`src/rtl/multicycle_control.sv`:
```
// Multicycle MIPS-style control unit.
// A 12-state sequencer drives the datapath controls from the current state,
// mem_ready and, where the instruction matters, the opcode. Memory states
// (FETCH, MEMRD, MEMWR) are guarded by a wait counter that abandons an access
// after MEM_WAIT_MAX idle cycles and reports it with a one-cycle mem_err.
//
//   state  | meaning
//   FETCH  | read instruction at PC, PC <= PC+4 when memory answers
//   DECODE | read registers, precompute branch target, dispatch on opcode
//   MEMADR | compute load/store effective address
//   MEMRD  | load data read, waits for mem_ready
//   MEMWB  | write loaded data to rt
//   MEMWR  | store data write, waits for mem_ready
//   RTEXEC | R-type ALU operation
//   RTWB   | write ALU result to rd
//   BEQ    | compare and conditionally load branch target
//   IEXEC  | immediate ALU operation (addi/andi/ori)
//   IWB    | write immediate result to rt
//   JUMP   | load jump target into PC
module multicycle_control #(
  parameter int unsigned MEM_WAIT_MAX = 15
) (
  input  logic       clk,
  input  logic       rst,
  input  logic [5:0] opcode,
  input  logic       mem_ready,
  output logic       PCWrite,
  output logic       PCWriteCond,
  output logic       IorD,
  output logic       MemRead,
  output logic       MemWrite,
  output logic       MemtoReg,
  output logic       IRWrite,
  output logic       RegWrite,
  output logic       RegDst,
  output logic       ALUsrcA,
  output logic       ZeroExt,
  output logic [1:0] PCSource,
  output logic [1:0] ALUsrcB,
  output logic [1:0] ALUop,
  output logic       illegal_op,
  output logic       mem_err,
  output logic [3:0] state
);

  typedef enum logic [3:0] {
    S_FETCH  = 4'd0,
    S_DECODE = 4'd1,
    S_MEMADR = 4'd2,
    S_MEMRD  = 4'd3,
    S_MEMWB  = 4'd4,
    S_MEMWR  = 4'd5,
    S_RTEXEC = 4'd6,
    S_RTWB   = 4'd7,
    S_BEQ    = 4'd8,
    S_IEXEC  = 4'd9,
    S_IWB    = 4'd10,
    S_JUMP   = 4'd11
  } state_t;

  localparam logic [5:0] OP_RTYPE = 6'b000000;
  localparam logic [5:0] OP_J     = 6'b000010;
  localparam logic [5:0] OP_BEQ   = 6'b000100;
  localparam logic [5:0] OP_ADDI  = 6'b001000;
  localparam logic [5:0] OP_ANDI  = 6'b001100;
  localparam logic [5:0] OP_ORI   = 6'b001101;
  localparam logic [5:0] OP_LW    = 6'b100011;
  localparam logic [5:0] OP_SW    = 6'b101011;

  localparam logic [7:0] WAIT_MAX_C = MEM_WAIT_MAX[7:0];

  state_t     state_q, state_d;
  state_t     cur_state;
  logic [7:0] wait_cnt_q, wait_cnt_d;
  logic       in_wait;
  logic       timeout;
  logic       op_legal;
  logic       op_logic_imm;
  logic       rdy_eff;

  // While reset is held the outputs look like an idle FETCH, so the
  // datapath never sees a stale access from the state being abandoned.
  assign cur_state = rst ? S_FETCH : state_q;
  assign rdy_eff   = mem_ready & ~rst;
  assign state     = cur_state;

  assign in_wait = (state_q == S_FETCH) || (state_q == S_MEMRD) || (state_q == S_MEMWR);
  // Completion wins over timeout when both land on the same cycle.
  assign timeout = in_wait && !mem_ready && (wait_cnt_q == WAIT_MAX_C);

  assign op_logic_imm = (opcode == OP_ANDI) || (opcode == OP_ORI);

  // Opcode legality for the DECODE dispatch.
  always_comb begin
    op_legal = 1'b0;
    case (opcode)
      OP_RTYPE, OP_J, OP_BEQ, OP_ADDI, OP_ANDI, OP_ORI, OP_LW, OP_SW: op_legal = 1'b1;
      default:                                                       op_legal = 1'b0;
    endcase
  end

  // Wait counter: counts idle memory cycles, any exit or handshake clears it.
  // Non-memory states always leave it at zero, which covers the clear on entry.
  always_comb begin
    if (in_wait && !mem_ready && !timeout) begin
      wait_cnt_d = wait_cnt_q + 8'd1;
    end else begin
      wait_cnt_d = 8'd0;
    end
  end

  // Next-state selection.
  always_comb begin
    state_d = state_q;
    case (state_q)
      S_FETCH: begin
        if (mem_ready) begin
          state_d = S_DECODE;
        end else if (timeout) begin
          state_d = S_FETCH;
        end
      end
      S_DECODE: begin
        case (opcode)
          OP_LW, OP_SW:              state_d = S_MEMADR;
          OP_RTYPE:                  state_d = S_RTEXEC;
          OP_BEQ:                    state_d = S_BEQ;
          OP_ADDI, OP_ANDI, OP_ORI:  state_d = S_IEXEC;
          OP_J:                      state_d = S_JUMP;
          default:                   state_d = S_FETCH;
        endcase
      end
      S_MEMADR: begin
        if (opcode == OP_LW) begin
          state_d = S_MEMRD;
        end else if (opcode == OP_SW) begin
          state_d = S_MEMWR;
        end else begin
          state_d = S_FETCH;
        end
      end
      S_MEMRD: begin
        if (mem_ready) begin
          state_d = S_MEMWB;
        end else if (timeout) begin
          state_d = S_FETCH;
        end
      end
      S_MEMWB:  state_d = S_FETCH;
      S_MEMWR: begin
        if (mem_ready || timeout) begin
          state_d = S_FETCH;
        end
      end
      S_RTEXEC: state_d = S_RTWB;
      S_RTWB:   state_d = S_FETCH;
      S_BEQ:    state_d = S_FETCH;
      S_IEXEC:  state_d = S_IWB;
      S_IWB:    state_d = S_FETCH;
      S_JUMP:   state_d = S_FETCH;
      default:  state_d = S_FETCH;
    endcase
  end

  // Control decode; anything not driven by a state stays 0.
  always_comb begin
    PCWrite     = 1'b0;
    PCWriteCond = 1'b0;
    IorD        = 1'b0;
    MemRead     = 1'b0;
    MemWrite    = 1'b0;
    MemtoReg    = 1'b0;
    IRWrite     = 1'b0;
    RegWrite    = 1'b0;
    RegDst      = 1'b0;
    ALUsrcA     = 1'b0;
    ZeroExt     = 1'b0;
    PCSource    = 2'b00;
    ALUsrcB     = 2'b00;
    ALUop       = 2'b00;
    illegal_op  = 1'b0;
    case (cur_state)
      S_FETCH: begin
        MemRead = 1'b1;
        ALUsrcB = 2'b01;
        IRWrite = rdy_eff;
        PCWrite = rdy_eff;
      end
      S_DECODE: begin
        ALUsrcB    = 2'b11;
        illegal_op = ~op_legal;
      end
      S_MEMADR: begin
        ALUsrcA = 1'b1;
        ALUsrcB = 2'b10;
      end
      S_MEMRD: begin
        MemRead = 1'b1;
        IorD    = 1'b1;
      end
      S_MEMWB: begin
        MemtoReg = 1'b1;
        RegWrite = 1'b1;
      end
      S_MEMWR: begin
        MemWrite = 1'b1;
        IorD     = 1'b1;
      end
      S_RTEXEC: begin
        ALUsrcA = 1'b1;
        ALUop   = 2'b10;
      end
      S_RTWB: begin
        RegDst   = 1'b1;
        RegWrite = 1'b1;
      end
      S_BEQ: begin
        ALUsrcA     = 1'b1;
        ALUop       = 2'b01;
        PCWriteCond = 1'b1;
        PCSource    = 2'b01;
      end
      S_IEXEC: begin
        ALUsrcA = 1'b1;
        ALUsrcB = 2'b10;
        if (op_logic_imm) begin
          ALUop   = 2'b11;
          ZeroExt = 1'b1;
        end
      end
      S_IWB: begin
        RegWrite = 1'b1;
        ZeroExt  = op_logic_imm;
      end
      S_JUMP: begin
        PCWrite  = 1'b1;
        PCSource = 2'b10;
      end
      default: begin
      end
    endcase
  end

  // Timeout pulse is suppressed while reset is held.
  assign mem_err = timeout & ~rst;

  // State and wait-counter registers with synchronous reset.
  always_ff @(posedge clk) begin
    if (rst) begin
      state_q    <= S_FETCH;
      wait_cnt_q <= 8'd0;
    end else begin
      state_q    <= state_d;
      wait_cnt_q <= wait_cnt_d;
    end
  end

endmodule

```
`config.mk`:
```
export PLATFORM = ihp-sg13g2
export DESIGN_NAME = multicycle_control
export DESIGN_NICKNAME = d
export VERILOG_FILES = /design/src/rtl/multicycle_control.sv
export SDC_FILE = /design/constraint.sdc
export NUM_CORES = 1
export LEC_CHECK = 0
export ABC_AREA = 1
export BUFFER_PORTS_ARGS = -buffer_cell sg13g2_buf_2
export CORE_AREA = 25 25 88 91
export CTS_CLUSTER_DIAMETER = 30
export DETAILED_ROUTE_END_ITERATION = 8
export DIE_AREA = 0 0 113 116
export PLACE_DENSITY = 0.83
export SLEW_MARGIN = 30
export SYNTH_ARGS = -nofsm -noshare
export SYNTH_HDL_FRONTEND = slang
export SYNTH_SLANG_ARGS = --single-unit
```
`constraint.sdc`:
```
create_clock -name clk -period 1.4 [get_ports clk]
set_clock_uncertainty 0.2 [all_clocks]
set_input_delay 0.21 -clock clk [delete_from_list [all_inputs] [get_ports clk]]
set_output_delay 0.21 -clock clk [all_outputs]
set_load 0.01 [all_outputs]
```
==> results of run 1 <==
worst paths after layout:
kind / start / to / slack, ns
max: state_q[3]$_SDFFE_PP0P_ / mem_err / -0.07
min: wait_cnt_q[7]$_SDFF_PP0_ / wait_cnt_q[7]$_SDFF_PP0_ / 0.11
max reg2reg: state_q[3]$_SDFFE_PP0P_ / wait_cnt_q[6]$_SDFF_PP0_ / 0
min reg2reg: wait_cnt_q[7]$_SDFF_PP0_ / wait_cnt_q[7]$_SDFF_PP0_ / 0.11
cell type report:
cell class / instances / area share, %
Clock buffer: 3 / 1.06
Tie cell: 12 / 3.39
Timing Repair Buffer: 71 / 23.0
Sequential cell: 12 / 23.4
Inverter: 26 / 6.21
Multi-Input combinational cell: 112 / 42.9
power breakdown:
part	switching [uW]	total, uW	internal, uW
combinational	52.8	89.2	36.3
clock	68.6	112	43.0
sequential	3.06	470	467
sequential cells by signal, summed over array words and instances (netlist names):
register	count
state_q	4
wait_cnt_q	8
cells in the final DEF (no fill, tap or decap), types with 8 or more instances in the layout:
cell type | netlist | routed
buf_1 | 2 | 37
buf_2 | 0 | 36
nor3_2 | 9 | 9
inv_1 | 23 | 20
nand3_1 | 17 | 17
nand2_1 | 22 | 13
nor2_2 | 5 | 8
nand2_2 | 2 | 11
nor2_1 | 24 | 21
tiehi | 1 | 12
repair_timing:
item	CTS	global route
setup endpoints to repair	8	20
resized for setup	8	19
setup buffers	5	31
pin swaps	1	19
tightest hold or removal path: cells and delay by family, from the launching register on:
kind / cells / cell delay [ns]
simple gates: 1 / 0.05
flops: 1 / 0.19
compound gates: 1 / 0.05
per-layer routing:
layer   routed length (um)  up-vias
Metal1                   -      653
Metal2                2800      551
Metal3                1690       54
Metal4                 278        0
Metal5                   0        -
cell usage after synthesis (all sizes together) (2+ instances only):
cell | count | area share [%]
nor2 | 29 | 13
inv | 26 | 8.6
nand2 | 24 | 10
nand3 | 17 | 8.6
nor3 | 13 | 10
dfrbpq | 12 | 33
a21oi | 9 | 4.9
nand2b | 7 | 3.5
nor2b | 4 | 2.0
nor4 | 3 | 1.8
and2 | 2 | 1.0
buf | 2 | 0.81
per-stage QoR:
stage | utilization [%] | instance area (um^2) | hold slack [ns]
floorplan | - | 1870 | 0.0678
global placement | 54.1 | 2170 | 0.0848
detailed placement | 54.1 | 2170 | 0.0838
CTS | 56.2 | 2260 | 0.105
global route | 64.1 | 2570 | 0.134
finish | 64.1 | 2570 | 0.115
cells by family (layout without fill, tap and decap cells):
kind of cell	Yosys count	count (layout)	share of synthesized area [%]
compound gates	9	9	4.85
buf+inv	28	100	9.40
flops	12	12	32.8
other cells	1	12	0.404
simple gates	103	103	52.6
==> impl_metrics.csv, run 1 <==
group,metric,value,unit
yosys,avgSynthCellArea,11.7,um^2
global_route,gr-total-overflow,0,
yosys,ys_seq_area_share,32.8,%
global_route,grt_use_total,4.21,%
sta,rsz0062_at_grt,"true",
routing,ant_nets,0,
floorplanning,core,4010,um^2
worst_hold_path,worstHoldPathCells,2,
setup_path,crit_required,0.99,ns
finish,antenna_cells,0,
power_and_ir_drop,total_power,671,uW
run_status,status,"finished, violations left",
placed_design,dpl_worst_slack,0.0620,ns
setup_path,path_buf_inv,2,
power_and_ir_drop,leakagePower,0.105,uW
routing,route.final.wire_length,4.77,mm
setup_path,r2r_cells,9,
sta,worstMarginPinSlew,0.240,ns
yosys,synth-seq-cells,12,
cts,ctsHoldBuffers,0,
cts,numClockSinks,12,
cts,cts_tree,"done",
setup_path,endpoint_kind,"output pin",
yosys,syn_inst,153,
routing,wire_per_inst,20.2,um
cts,insertion_delay,0.17,ns
global_route,metal4_usage,0,%
placed_design,dpl.hpwl,3.30,mm
yosys,synth_cell_types,23,
sta,drv_fanout,0,
cts,htreeDepth,1,
sta,setup_tns,-0.154,ns
yosys,synth_warnings,1,
routing,drc,0,
routing,vias_per_cell,5.33,
sta,period_share,105,%
sta,finalHoldViolCount,0,
finish,nNetsFinal,247,
finish,fillers,214,
setup_path,cp.arrival,1.06,ns
sta,setup-violations-final,7,
setup_path,cp_top_family,"simple AND/OR/NAND/NOR gates",
sta,fmax,0.678,GHz
setup_path,cp_num_cells,7,
global_route,grt_most_used_layer,"Metal2",
floorplanning,pin_count,32,
setup_path,cpPeakStageDelay,0.22,ns
setup_path,worst_setup_path_start_kind,"register",
global_route,metal3_usage,5.54,%
floorplanning,n_tap_cell,0,
routing,detail_route.first_pass.iterations,4,
setup_path,cp_slowest_cell,"dfrbpq_2",
cts,path_clk_slew,0.07,ns
floorplanning,die-area,13100,um^2
floorplanning,start_util,44.8,%
placed_design,io_buffers,31,
power_and_ir_drop,ir_worst_vdd,0.00285,V
global_route,grt_pass1_wl,6.24,mm
cts,numCtsBuffers,3,
yosys,synth_ff_type,"dfrbpq_1",
global_route,grt_pass1_vias,1029,
yosys,syn_area,1790,um^2
sta,fin_crit,1.47,ns
global_route,use_metal2,12.0,%
cts,clockBufferDepth,2,
setup_path,worstPathCellList,"buf_1, nor2_2, nand2_2, nand3_1, and3_1, and2_1, buf_2",
floorplanning,rows,17,
finish,seq_area,601,um^2
finish,synthToLayoutAreaGrowth,43.2,%
finish,layout-drive-gt1-share,35.2,%
worst_hold_path,min_path_type,"reg -> reg",
finish,instances_no_fill,236,
routing,num_vias,1258,
global_route,grt_max_degree,9,
placed_design,dp_cells,197,
placed_design,finalWeightedCongestion,0.514,
sta,fin_ws,-0.0743,ns
cts,clockRootBuffer,"buf_2",
floorplanning,die_w,113,um
power_and_ir_drop,power_density,261,nW/um^2
job,cap_violations,0,
run_status,violations,"setup timing",
floorplanning,fp.dieH,116,um
setup_path,criticalPathCategory,"reg -> out",
global_route,antenna_found_initial,0,
finish,multi_input_area,1100,um^2
setup_path,path_max_fanout,4,
routing,drtIter0Drc,57,
sta,max_slew_margin,90.4,%
sta,drv_slew,0,
No activity file was read; power rests on OpenSTA's default activity.
==> run 2, diff against run 1 <==
--- a/config.mk
+++ b/config.mk
@@ -8,6 +8,7 @@
 export ABC_AREA = 1
 export BUFFER_PORTS_ARGS = -buffer_cell sg13g2_buf_2
 export CORE_AREA = 25 25 88 91
+export CTS_BUF_LIST = sg13g2_buf_4 sg13g2_buf_8
 export CTS_CLUSTER_DIAMETER = 30
 export DETAILED_ROUTE_END_ITERATION = 8
 export DIE_AREA = 0 0 113 116
==> run 2 against run 1 <==
Compared with the run above: via count down 8.7%; final cell count down 4.7%; count of clock-buffer cells in the layout did not move; the run still ends with setup timing unresolved; worst setup slack better by 0.056 ns; worst hold slack got worse by 0.019 ns; largest cell class unchanged; total power is 5.0% higher; fmax is 4.0% higher; critical path depth unchanged.
==> impl_metrics.csv, run 2 (synthesis results as in run 1) <==
group,metric,value,unit
floorplanning,n_tap_cell,0,
global_route,grt_use_total,4.11,%
placed_design,io_buffers,31,
cts,insertion_delay,0.17,ns
power_and_ir_drop,leakagePower,0.108,uW
finish,nNetsFinal,236,
placed_design,dpl.hpwl,3.30,mm
setup_path,cp.arrival,1.01,ns
power_and_ir_drop,p_sw_share,17.6,%
setup_path,path_max_fanout,8,
setup_path,worst_setup_path_start_kind,"register",
finish,reg_top3,"wait_cnt_q: 8 flops, state_q: 4 flops",
placed_design,dp_cells,197,
finish,largest_reg_flops,8,
finish,final_common_cell,"buf_2",
finish,fillers,231,
global_route,grt_pass1_vias,1013,
floorplanning,start_util,44.8,%
power_and_ir_drop,combPwrFrac,11.7,%
sta,finalHoldViolCount,0,
placed_design,dpl_worst_slack,0.0620,ns
routing,wire_per_inst,19.6,um
power_and_ir_drop,p_clk_share,21.2,%
setup_path,crit_required,0.99,ns
sta,rsz0062_at_grt,"true",
job,cap_violations,0,
finish,antenna_cells,0,
finish,multi_input_area,1080,um^2
sta,fin_ws,-0.0180,ns
cts,clockRootBuffer,"buf_4",
cts,cts_tree,"done",
run_status,status,"finished, violations left",
setup_path,criticalPathCategory,"reg -> out",
routing,drc,0,
sta,max_slew_margin,90.3,%
routing,detail_route.first_pass.iterations,4,
global_route,grt_max_degree,9,
power_and_ir_drop,p_int,580,uW
sta,drv_slew,0,
power_and_ir_drop,ir_worst_vdd,0.00290,V
cts,numCtsBuffers,3,
finish,seq_area,595,um^2
placed_design,finalWeightedCongestion,0.514,
worst_hold_path,min_path_type,"reg -> reg",
routing,num_vias,1149,
floorplanning,core,4010,um^2
global_route,gr-total-overflow,0,
routing,ant_nets,0,
floorplanning,rows,17,
cts,htreeDepth,1,
sta,drv_fanout,0,
routing,route.final.wire_length,4.40,mm
finish,layout-drive-gt1-share,32.9,%
power_and_ir_drop,switchingPower,124,uW
setup_path,reg2reg_slack,0.05,ns
floorplanning,pin_count,32,
global_route,antenna_found_initial,0,
floorplanning,fp.dieH,116,um
sta,fin_crit,1.42,ns
sta,hold_ws,0.0958,ns
sta,fmax,0.705,GHz
finish,synthToLayoutAreaGrowth,37.3,%
sta,setup-violations-final,4,
routing,vias_per_cell,5.11,
floorplanning,die-area,13100,um^2
finish,instances_no_fill,225,
floorplanning,die_w,113,um
cts,numClockSinks,12,
setup_path,endpoint_kind,"output pin",
cts,path_clk_slew,0.04,ns
run_status,violations,"setup timing",
global_route,grt_pass1_wl,6.11,mm
sta,period_share,101,%
routing,drtIter0Drc,44,
power_and_ir_drop,sequentialPowerShare,67.1,%
power_and_ir_drop,power_density,286,nW/um^2
finish,largest_register,"wait_cnt_q",
sta,worstMarginPinSlew,0.242,ns
cts,clockBufferDepth,2,
finish,final_cell_mix,"buf_2 (31), buf_1 (29), nor2_1 (21), inv_1 (19), nand3_1 (17)",
run 2: final timing paths:
path                                          startpoint                       end  depth (start not counted)
worst min register to register  wait_cnt_q[0]$_SDFF_PP0_  wait_cnt_q[0]$_SDFF_PP0_                          1
worst max register to register   state_q[3]$_SDFFE_PP0P_  wait_cnt_q[6]$_SDFF_PP0_                          9
worst min-delay path            wait_cnt_q[0]$_SDFF_PP0_  wait_cnt_q[0]$_SDFF_PP0_                          1
worst max-delay path             state_q[0]$_SDFFE_PP0P_                  ALUop[0]                          7
run 2: final cells by class:
type	count	share of cell area, %
timing repair buffer	60	20.0
sequential	12	24.2
multi-input combinational	112	43.9
inverter	26	6.70
tie	12	3.53
clock buffer	3	1.77
run 2: power groups by stage:
| stage | registers (uW) | clock network [uW] | logic, uW |
|---|---|---|---|
| 6_report | 473 | 149 | 82.3 |
| 5_1_grt | 472 | 170 | 90.1 |
| 4_1_cts | 473 | 153 | 67.0 |
| 3_5_place_dp | 478 | 0 | 66.5 |
| 3_3_place_gp | 478 | 0 | 65.7 |
| 2_1_floorplan | 478 | 0 | 39.2 |
run 2: through the flow:
step | power [uW] | cell area [um^2] | util, % | setup TNS (ns)
2_1_floorplan | 517 | 1870 | - | 0
3_3_place_gp | 544 | 2170 | 54.1 | 0
3_5_place_dp | 545 | 2170 | 54.1 | 0
4_1_cts | 693 | 2240 | 55.8 | -0.0300
5_1_grt | 732 | 2460 | 61.4 | -0.611
6_report | 704 | 2460 | 61.4 | -0.0314
run 2: per-layer routing:
layer	vias to the layer above	routed length [um]	track usage, %
Metal3	10	1620	5.52
Metal4	0	24	0
Metal2	512	2760	11.5
Metal1	627	-	-
Metal5	-	0	0
run 2: repair_timing:
action,in CTS,in global routing
gates resized for setup,7,14
pin swaps,1,14
hold buffers,0,0
setup buffers,1,25
endpoints found under the setup margin,8,14
run 2: critical path, cell delays in order (launching register included):
cell,delay (ns)
dfrbpq_2,0.21
inv_4,0.05
nor2_2,0.09
nand3_1,0.15
nor2_2,0.11
nand2b_1,0.10
nand2b_1,0.05
buf_2,0.08
==> run 3, diff against run 2 <==
--- a/config.mk
+++ b/config.mk
@@ -13,6 +13,7 @@
 export DETAILED_ROUTE_END_ITERATION = 8
 export DIE_AREA = 0 0 113 116
 export PLACE_DENSITY = 0.83
+export SETUP_SLACK_MARGIN = 0.02
 export SLEW_MARGIN = 30
 export SYNTH_ARGS = -nofsm -noshare
 export SYNTH_HDL_FRONTEND = slang
==> run 3 against run 2 <==
Compared with the run above: the flow still finishes with violations (setup timing); first-iteration DRC count grew 25%; critical path depth increased by 1; clock power is essentially flat; critical path type unchanged.
==> impl_metrics.csv, run 3 (synthesis results as in run 1) <==
group,metric,value,unit
power_and_ir_drop,leakagePower,0.105,uW
setup_path,reg2reg_slack,0.05,ns
placed_design,finalWeightedCongestion,0.514,
sta,drv_slew,0,
cts,htreeDepth,1,
floorplanning,die-area,13100,um^2
power_and_ir_drop,power_density,279,nW/um^2
placed_design,dp_cells,197,
global_route,grt_use_total,4.27,%
routing,metal4WireLength,146,um
setup_path,worst_setup_path_start_kind,"register",
cts,numClockSinks,12,
sta,rsz0062_at_grt,"true",
sta,worstMarginPinSlew,0.173,ns
global_route,grt_pass1_wl,6.35,mm
sta,drv_fanout,0,
setup_path,path_max_fanout,4,
finish,nNetsFinal,243,
sta,max_slew_margin,93.1,%
power_and_ir_drop,p_sw_share,17.9,%
cts,numCtsBuffers,3,
finish,antenna_cells,0,
routing,wl_metal2,2.83,mm
run_status,violations,"setup timing",
finish,final_cell_mix,"buf_1 (34), buf_2 (32), nor2_1 (21), inv_1 (20), nand3_1 (17)",
floorplanning,start_util,44.8,%
power_and_ir_drop,sequentialPowerShare,66.4,%
floorplanning,rows,17,
global_route,grt_pass1_vias,1038,
floorplanning,n_tap_cell,0,
routing,route.final.wire_length,4.67,mm
setup_path,worstPathCellList,"inv_4, nand2_2, nor2_2, nand2_2, nand3_1, and3_1, and2_1, buf_2",
worst_hold_path,min_path_type,"reg -> reg",
setup_path,endpoint_kind,"output pin",
cts,clockBufferDepth,2,
worst_hold_path,hp-start,"wait_cnt_q[0]$_SDFF_PP0_",
routing,detail_route.first_pass.iterations,4,
setup_path,reg2reg_from,"state_q[2]$_SDFFE_PP0P_",
run_status,status,"finished, violations left",
placed_design,dpl_worst_slack,0.0620,ns
sta,fin_crit,1.44,ns
routing,drtIter0Drc,55,
finish,reg_top3,"wait_cnt_q: 8 flops, state_q: 4 flops",
power_and_ir_drop,ir_worst_vdd,0.00468,V
floorplanning,fp.dieH,116,um
power_and_ir_drop,p_clk_share,21.0,%
sta,finalHoldViolCount,0,
global_route,gr-total-overflow,0,
routing,wire_per_inst,20.1,um
finish,fillers,213,
setup_path,cp.arrival,1.03,ns
job,cap_violations,0,
finish,final_common_cell,"buf_1",
setup_path,crit_top_cell,"nand2_2",
routing,dr_wl_metal3,1.69,mm
cts,path_clk_slew,0.05,ns
global_route,grt_max_degree,9,
routing,vias_per_cell,5.26,
sta,fmax,0.693,GHz
setup_path,crit_required,0.99,ns
cts,insertion_delay,0.17,ns
cts,clockRootBuffer,"buf_4",
floorplanning,die_w,113,um
finish,largest_reg_flops,8,
cts,cts_tree,"done",
sta,setup-violations-final,1,
power_and_ir_drop,switchingPower,127,uW
finish,synthToLayoutAreaGrowth,42.3,%
setup_path,cp_slowest_cell,"dfrbpq_2",
setup_path,cpPeakStageDelay,0.21,ns
sta,hold_ws,0.0890,ns
power_and_ir_drop,p_int,584,uW
sta,fin_ws,-0.0439,ns
finish,largest_register,"wait_cnt_q",
placed_design,dpl.hpwl,3.30,mm
routing,drc,0,
setup_path,criticalPathCategory,"reg -> out",
global_route,antenna_found_initial,0,
floorplanning,pin_count,32,
routing,num_vias,1221,
finish,layout-drive-gt1-share,33.6,%
floorplanning,core,4010,um^2
power_and_ir_drop,combPwrFrac,12.6,%
routing,ant_nets,0,
setup_path,crit_start,"state_q[2]$_SDFFE_PP0P_",
sta,period_share,103,%
placed_design,io_buffers,31,
finish,instances_no_fill,232,
run 3: metrics by stage:
stage          setup TNS [ns]  util (%)  power, uW  cell area [um^2]
3_5_place_dp                0      54.1        545              2170
5_1_grt                -0.410      63.7        738              2550
4_1_cts                     0      57.1        696              2290
6_report              -0.0439      63.7        712              2550
2_1_floorplan               0         -        517              1870
3_3_place_gp                0      54.1        544              2170
run 3: path summary, 6_finish.rpt:
| check | to | depth (start not counted) |
|---|---|---|
| worst max-delay path | mem_err | 8 |
| worst min register to register | wait_cnt_q[0]$_SDFF_PP0_ | 1 |
| worst min-delay path | wait_cnt_q[0]$_SDFF_PP0_ | 1 |
| worst max register to register | wait_cnt_q[6]$_SDFF_PP0_ | 10 |
run 3: critical path, delay by kind of cell, from the launching register on:
| kind | cells | cell delay [ns] |
|---|---|---|
| and+or+nand+nor | 6 | 0.53 |
| buffers and inverters | 2 | 0.13 |
| DFF | 1 | 0.21 |
run 3: power groups by stage:
stage,logic (uW),registers (uW),clock network (uW)
after floorplan,39.2,478,0
after global placement,65.7,478,0
after detailed placement,66.5,478,0
after CTS,71.2,472,153
after global routing,97.4,472,169
final,89.5,472,150
run 3: per-layer routing:
metal   vias to the layer above  global-route usage [%]  share of wire (%)
Metal5                        -                       0                  0
Metal3                       28                    5.57                 36
Metal1                      643                       -                  -
Metal4                        0                       0                3.1
Metal2                      550                    12.2                 61
run 3: what timing repair did:
| item | CTS | global route |
|---|---|---|
| hold buffers | 0 | 0 |
| setup endpoints to repair | 11 | 20 |
| setup buffers | 6 | 26 |
| pin swaps | 2 | 16 |
| endpoints found under the hold margin | 0 | 0 |
| resized for setup | 9 | 15 |
run 3: area by class of cell:
class	count	area (um^2)	share of cell area, %
Sequential cell	12	595	23.3
Inverter	26	163	6.40
Multi-Input combinational cell	112	1100	43.2
Tie cell	12	87.1	3.41
Clock buffer	3	43.5	1.71
Timing Repair Buffer	67	561	22.0
